===== config.mk =====
export PLATFORM = asap7
export DESIGN_NAME = mem_responder_flat
export DESIGN_NICKNAME = d
export VERILOG_FILES = /design/src/rtl/mem_responder_if.sv /design/src/rtl/mem_responder.sv /design/src/flat_wrapper.sv
export SDC_FILE = /design/constraint.sdc
export NUM_CORES = 2
export LEC_CHECK = 0
export BUFFER_PORTS_ARGS = -buffer_cell BUFx2_ASAP7_75t_R
export CORE_MARGIN = 1
export CORE_UTILIZATION = 57
export CORNER = BC
export CTS_BUF_LIST = BUFx16f_ASAP7_75t_R
export CTS_CLUSTER_DIAMETER = 40
export DETAILED_ROUTE_END_ITERATION = 10
export PLACE_DENSITY = 0.78
export SLEW_MARGIN = 20
export SYNTH_ARGS = -nofsm -noshare
export SYNTH_HDL_FRONTEND = slang
export SYNTH_SLANG_ARGS = --single-unit
export TNS_END_PERCENT = 100

===== constraint.sdc =====
# times in ps, capacitances in fF
create_clock -name clk -period 265 [get_ports clk]
set_clock_uncertainty 15 [all_clocks]
set_input_delay 13.25 -clock clk [delete_from_list [all_inputs] [get_ports clk]]
set_output_delay 13.25 -clock clk [all_outputs]
set_load 1 [all_outputs]

===== src/rtl/mem_responder_if.sv =====
// CPU memory bus, program-loader stream and I/O port seen by mem_responder.
// The processor/board side uses master; the responder uses slave.
interface mem_responder_if;
    localparam int unsigned DATA_W = 8;
    localparam int unsigned ADDR_W = 8;

    // CPU memory bus
    logic [ADDR_W-1:0] mem_addr;
    logic [DATA_W-1:0] mem_in;
    logic [DATA_W-1:0] mem_out;
    logic              write;
    logic              cpu_reset;

    // byte-stream program loader
    logic [DATA_W-1:0] ld_data;
    logic              ld_valid;
    logic              ld_ready;
    logic              reload;
    logic              loaded;

    // memory-mapped I/O port
    logic [DATA_W-1:0] io_in;
    logic [DATA_W-1:0] io_out;
    logic              io_strobe;

    modport master (
        output mem_addr, mem_in, write, ld_data, ld_valid, reload, io_in,
        input  mem_out, cpu_reset, ld_ready, loaded, io_out, io_strobe
    );

    modport slave (
        input  mem_addr, mem_in, write, ld_data, ld_valid, reload, io_in,
        output mem_out, cpu_reset, ld_ready, loaded, io_out, io_strobe
    );
endinterface


===== src/rtl/mem_responder.sv =====
// 256x8 RAM responder for the 8-bit CPU with a header-driven program loader
// that holds the CPU in reset until the image is in memory, plus one I/O port.
module mem_responder #(
    parameter logic [7:0] IO_ADDR = 8'hFF,
    parameter bit         IO_EN   = 1'b1
) (
    input  logic            clk,
    input  logic            reset,
    mem_responder_if.slave  bus
);
    localparam int unsigned DATA_W = 8;
    localparam int unsigned ADDR_W = 8;
    localparam int unsigned DEPTH  = 1 << ADDR_W;

    typedef enum logic [1:0] {
        HDR_ADDR = 2'd0,
        HDR_LEN  = 2'd1,
        DATA     = 2'd2,
        RUN      = 2'd3
    } state_t;

    state_t state;
    state_t next_state;

    logic [ADDR_W-1:0] ptr;
    logic [DATA_W-1:0] cnt;
    logic [DATA_W-1:0] ram [DEPTH];

    logic              io_hit;
    logic              ld_ready_c;
    logic              ld_xfer;
    logic              io_wr;
    logic              ram_we;
    logic [ADDR_W-1:0] ram_waddr;
    logic [DATA_W-1:0] ram_wdata;

    logic              cpu_reset_q;
    logic              loaded_q;
    logic [DATA_W-1:0] io_out_q;
    logic              io_strobe_q;

    assign io_hit = IO_EN && (bus.mem_addr == IO_ADDR);

    // State register
    always_ff @(posedge clk) begin
        if (reset) begin
            state <= HDR_ADDR;
        end else begin
            state <= next_state;
        end
    end

    // Next-state logic; reload overrides any pending transfer
    always_comb begin
        next_state = state;
        if (bus.reload) begin
            next_state = HDR_ADDR;
        end else begin
            case (state)
                HDR_ADDR: if (bus.ld_valid) next_state = HDR_LEN;
                HDR_LEN:  if (bus.ld_valid) next_state = DATA;
                DATA:     if (bus.ld_valid && cnt == DATA_W'(1)) next_state = RUN;
                RUN:      next_state = RUN;
                default:  next_state = HDR_ADDR;
            endcase
        end
    end

    // Output/control decode: handshake and a single RAM write port shared by
    // the loader (load states) and the CPU (RUN only)
    always_comb begin
        ld_ready_c = 1'b0;
        ld_xfer    = 1'b0;
        io_wr      = 1'b0;
        ram_we     = 1'b0;
        ram_waddr  = ptr;
        ram_wdata  = bus.ld_data;
        if (!bus.reload) begin
            case (state)
                HDR_ADDR, HDR_LEN: begin
                    ld_ready_c = 1'b1;
                    ld_xfer    = bus.ld_valid;
                end
                DATA: begin
                    ld_ready_c = 1'b1;
                    ld_xfer    = bus.ld_valid;
                    ram_we     = bus.ld_valid;
                end
                RUN: begin
                    if (bus.write) begin
                        if (io_hit) begin
                            io_wr = 1'b1;
                        end else begin
                            ram_we    = 1'b1;
                            ram_waddr = bus.mem_addr;
                            ram_wdata = bus.mem_in;
                        end
                    end
                end
                default: ;
            endcase
        end
    end

    // Load pointer and remaining byte count (0 encodes 256)
    always_ff @(posedge clk) begin
        if (reset) begin
            ptr <= '0;
            cnt <= '0;
        end else if (ld_xfer) begin
            case (state)
                HDR_ADDR: ptr <= bus.ld_data;
                HDR_LEN:  cnt <= bus.ld_data;
                DATA: begin
                    ptr <= ptr + ADDR_W'(1);
                    cnt <= cnt - DATA_W'(1);
                end
                default: ;
            endcase
        end
    end

    // RAM has no reset so an image survives a board reset
    always_ff @(posedge clk) begin
        if (ram_we && !reset) begin
            ram[ram_waddr] <= ram_wdata;
        end
    end

    // Registered status and I/O outputs; cpu_reset/loaded track the state
    // being entered so they change on the same edge as the FSM
    always_ff @(posedge clk) begin
        if (reset) begin
            cpu_reset_q <= 1'b1;
            loaded_q    <= 1'b0;
            io_out_q    <= '0;
            io_strobe_q <= 1'b0;
        end else begin
            cpu_reset_q <= (next_state != RUN);
            loaded_q    <= (next_state == RUN);
            io_strobe_q <= io_wr;
            if (io_wr) begin
                io_out_q <= bus.mem_in;
            end
        end
    end

    assign bus.mem_out   = io_hit ? bus.io_in : ram[bus.mem_addr];
    assign bus.ld_ready  = ld_ready_c;
    assign bus.cpu_reset = cpu_reset_q;
    assign bus.loaded    = loaded_q;
    assign bus.io_out    = io_out_q;
    assign bus.io_strobe = io_strobe_q;
endmodule


===== src/flat_wrapper.sv =====
// flat-port wrapper written by rule: the top's interface ports become plain ports
module mem_responder_flat 
#(
    parameter logic [7:0] IO_ADDR = 8'hFF,
    parameter bit         IO_EN   = 1'b1
)
  (clk, reset, bus_mem_addr, bus_mem_in, bus_write, bus_ld_data, bus_ld_valid, bus_reload, bus_io_in, bus_mem_out, bus_cpu_reset, bus_ld_ready, bus_loaded, bus_io_out, bus_io_strobe);
  mem_responder_if bus_i ();
  input  logic clk;
  input  logic reset;
  input wire logic [$bits(bus_i.mem_addr)-1:0] bus_mem_addr;
  input wire logic [$bits(bus_i.mem_in)-1:0] bus_mem_in;
  input wire logic [$bits(bus_i.write)-1:0] bus_write;
  input wire logic [$bits(bus_i.ld_data)-1:0] bus_ld_data;
  input wire logic [$bits(bus_i.ld_valid)-1:0] bus_ld_valid;
  input wire logic [$bits(bus_i.reload)-1:0] bus_reload;
  input wire logic [$bits(bus_i.io_in)-1:0] bus_io_in;
  output wire logic [$bits(bus_i.mem_out)-1:0] bus_mem_out;
  output wire logic [$bits(bus_i.cpu_reset)-1:0] bus_cpu_reset;
  output wire logic [$bits(bus_i.ld_ready)-1:0] bus_ld_ready;
  output wire logic [$bits(bus_i.loaded)-1:0] bus_loaded;
  output wire logic [$bits(bus_i.io_out)-1:0] bus_io_out;
  output wire logic [$bits(bus_i.io_strobe)-1:0] bus_io_strobe;
  assign bus_i.mem_addr = bus_mem_addr;
  assign bus_i.mem_in = bus_mem_in;
  assign bus_i.write = bus_write;
  assign bus_i.ld_data = bus_ld_data;
  assign bus_i.ld_valid = bus_ld_valid;
  assign bus_i.reload = bus_reload;
  assign bus_i.io_in = bus_io_in;
  assign bus_mem_out = bus_i.mem_out;
  assign bus_cpu_reset = bus_i.cpu_reset;
  assign bus_ld_ready = bus_i.ld_ready;
  assign bus_loaded = bus_i.loaded;
  assign bus_io_out = bus_i.io_out;
  assign bus_io_strobe = bus_i.io_strobe;
  mem_responder #(.IO_ADDR(IO_ADDR), .IO_EN(IO_EN)) u_core (.clk(clk), .reset(reset), .bus(bus_i));
endmodule

==> flow_summary.ini <==
[critical_path]
arrival_ps = 356
cp_common_cell = OA211x2
crit_path_start_kind = flip-flop
end_kind = output pin
path_cells = NAND2x1 > OA211x2 > OA21x2 > OR5x1 > AO33x2 > OA211x2 > OR3x1 > OA211x2 > BUFx3
worstPathMaxFanout = 2
criticalPathCategory = reg2out
critPathBufInv = 1
critPathSlowestCell = DFFHQNx1
cp_top_family = compound AO/OA/AOI/OAI gates
critPathMaxStageDelay_ps = 42
worstPathRequired_ps = 237

[floorplanning]
rows = 188
ios = 57
core_mm2 = 0.00258
dieArea_mm2 = 0.00281
initial_core_util_pct = 57.4
die_width_um = 53.0
die_h_um = 53.0

[route]
drc = 0
finalWirelength_mm = 39.1
firstDrtPassIters = 8
drt-initial-drc-count = 2795
avgRoutedWirePerCell_um = 3.17
postRouteAntennaNets = 0
vias = 107000
via_per_inst = 8.67

[timing]
post-route-period-util_pct = 145
fin_tns_setup_ps = -89874
fin_ws_ps = -119
rsz0062_at_grt = true
hold_violations = 0
tightest_slew_ps = 118
drv_slew = 0
setup_viol = 2058
maxSlewHeadroom_pct = 63.2
max_freq_mhz = 2600
period_minus_slack_ps = 384

[yosys]
async_flop_share_pct = 0
mappedNetlistArea_mm2 = 0.00148
synth_flop_cell = DFFHQNx1
ys_warn_count = 1
synth.distinct_cells = 42
ys_seq_area_share_pct = 40.9
syn_inst = 11000
syn-num-nets = 11000
synth.avg_cell_area_um2 = 0.135
ys_seq_elements = 2077

[power]
leakage_nw = 1310
vdd_ir_drop_max_mv = 10.6
netSwitchingFraction_pct = 25.3
power_mw = 22.4
power_frac_comb_pct = 10.1
power_per_cell_area_mw_per_mm2 = 13600
power_switching_mw = 5.67
p_int_mw = 16.8
clock_power_share_pct = 37.4
seq_power_share_pct = 52.5

[grt]
track_usage_pct = 15.7
grt_overflow = 0
grt_max_degree = 42
grt_pass1_vias = 91500
grt_pass1_wl_mm = 55.1

[placed_design]
place_hpwl_mm = 25.5
place_ws_ps = -88.2
gp_congestion = 0.648
placed_cell_area_mm2 = 0.00152
io_buffers = 56

[layout]
area_growth_pct = 11.1
n_antenna_cell = 0
fillers = 11400
final_area_mm2 = 0.00165
nNetsFinal = 11700
drive_above_1_share_pct = 50.5

[status]
outcome = complete, but fails checks
violations = setup timing

[clock_network]
cts_max_level = 3
root_buffer = BUFx16f
numClockSinks = 2077
cts.clk_slew.worst_paths_ps = 15
insertion_delay_ps = 91
cts_tree = built
cts_buffers = 104
clockBufferDepth = 3

[run]
maxCapViolations = 0

[min_path]
hold_path.class = in2reg
==> synthesized netlist by cell type, types with 3 or more instances <==
master | n | share of area [%]
INVx1 | 285 | 0.84
NOR2x1 | 14 | 0.083
AND4x2 | 3 | 0.024
OA211x2 | 512 | 4.0
AOI211x1 | 222 | 2.6
OR4x1 | 56 | 0.39
BUFx4f | 53 | 0.42
OA22x2 | 7 | 0.069
AO22x1 | 8 | 0.071
AO33x2 | 25 | 0.25
OAI22x1 | 37 | 0.36
AND2x2 | 382 | 2.3
DFFHQNx1 | 2077 | 41
AO32x2 | 6 | 0.053
BUFx2 | 660 | 3.2
OR5x1 | 5 | 0.039
OA21x2 | 2101 | 14
AND4x1 | 11 | 0.076
BUFx3 | 157 | 0.93
BUFx12f | 40 | 0.71
OA221x2 | 35 | 0.55
AND3x1 | 36 | 0.21
BUFx6f | 290 | 2.9
NAND2x1 | 2409 | 14
OA33x2 | 49 | 0.48
AO32x1 | 6 | 0.047
AO21x2 | 3 | 0.021
OR2x2 | 647 | 3.8
OAI21x1 | 194 | 1.5
AO211x2 | 7 | 0.11
AO21x1 | 472 | 2.8
OR3x1 | 54 | 0.32
NAND2x2 | 24 | 0.24
AO221x1 | 84 | 0.83
AOI21x1 | 21 | 0.17
==> state kept, by name, summed over array words and instances, names as in the netlist <==
signal / count
u_core.cnt: 8
u_core.bus.loaded: 1
u_core.state: 2
u_core.ptr: 8
u_core.bus.io_out: 8
u_core.ram: 2048
u_core.bus.cpu_reset: 1
u_core.bus.io_strobe: 1
==> final timing paths <==
kind                 startpoint            endpoint  slack [ps]  cells past startpoint
max          u_core.ram[218][6]      bus_mem_out[6]        -119                      9
min reg2reg  u_core.ram[235][1]  u_core.ram[235][1]          30                      2
min              bus_ld_data[2]   u_core.ram[57][2]          22                      8
max reg2reg     u_core.state[1]  u_core.ram[179][1]         -62                     13
==> logic make-up after synthesis <==
group	Yosys count	share of synthesized area, %
compound gates	3791	28.5
buf+inv	1486	8.99
flops	2077	40.9
simple gates	3645	21.7
==> per-layer routing <==
metal | global-route usage [%] | vias up | routed length, um
M4 | 5.27 | 710 | 6450
M6 | 0.584 | 31 | 183
M3 | 31.2 | 8739 | 18700
M5 | 2.68 | 78 | 879
M7 | 0.341 | - | 105
M1 | - | 38300 | -
M2 | 36.9 | 59000 | 12800
==> power by group through the flow <==
stage               logic [mW]  clock network, mW  registers, mW
floorplan                 1.39                  0           12.2
global placement          2.00                  0           12.2
detailed placement        2.00                  0           12.2
CTS                       2.14               8.34           11.8
global route              2.31               8.65           11.8
finish                    2.27               8.39           11.8
==> tightest hold or removal path, cell delays in order <==
cell and delay [ps]:
BUFx2 10, BUFx2 12, BUFx2 12, BUFx2 12
BUFx2 14, AO21x2 25, BUFx3 19, OA21x2 16
==> metrics by stage <==
step | hold slack, ps | util, % | instances
after global routing | 18.3 | 63.7 | 12300
after detailed placement | 22.4 | 58.8 | 11600
after global placement | 22.4 | 58.8 | 11600
after floorplan | 1.85 | - | 11000
final | 21.6 | 63.7 | 12300
after CTS | 0.342 | 62.1 | 12200
==> timing repair <==
item / 4_1_cts / 5_1_grt
resized for setup: 319 / 448
cloned: 67 / 70
endpoints found under the setup margin: 2056 / 2058
endpoints found under the hold margin: 1256 / 0
hold buffers: 167 / 0
setup buffers: 83 / 125
pin swaps: 107 / 126
==> final cells by class <==
| class | instances | area [um^2] | share of cell area, % |
|---|---|---|---|
| repair inverters | 2 | 0.248 | 0.0150 |
| clock inverters | 84 | 8.22 | 0.499 |
| well taps | 566 | 16.5 | 1.00 |
| clock buffers | 110 | 35.3 | 2.14 |
| repair buffers | 1711 | 194 | 11.8 |
| multi-input cells | 7499 | 775 | 47.0 |
| inverters | 286 | 12.7 | 0.773 |
| flip-flops and latches | 2077 | 606 | 36.8 |
==> layout by cell type, fill, tap and decap left out, types with 54 or more instances in the layout <==
master | Yosys | layout
AND2x2 | 382 | 381
AO21x1 | 472 | 458
OAI21x1 | 194 | 194
NAND2x2 | 24 | 181
AOI211x1 | 222 | 222
BUFx2 | 660 | 217
BUFx3 | 157 | 880
OR2x2 | 647 | 519
OA21x2 | 2101 | 2101
AO221x1 | 84 | 84
BUFx16f | 0 | 110
OR3x1 | 54 | 54
INVx1 | 285 | 297
BUFx12f | 40 | 110
BUFx6f | 290 | 458
NAND2x1 | 2409 | 2253
OA211x2 | 512 | 512
DFFHQNx1 | 2077 | 2077
OR4x1 | 56 | 56
OR2x6 | 1 | 180
No activity file was read; power rests on OpenSTA's default activity.
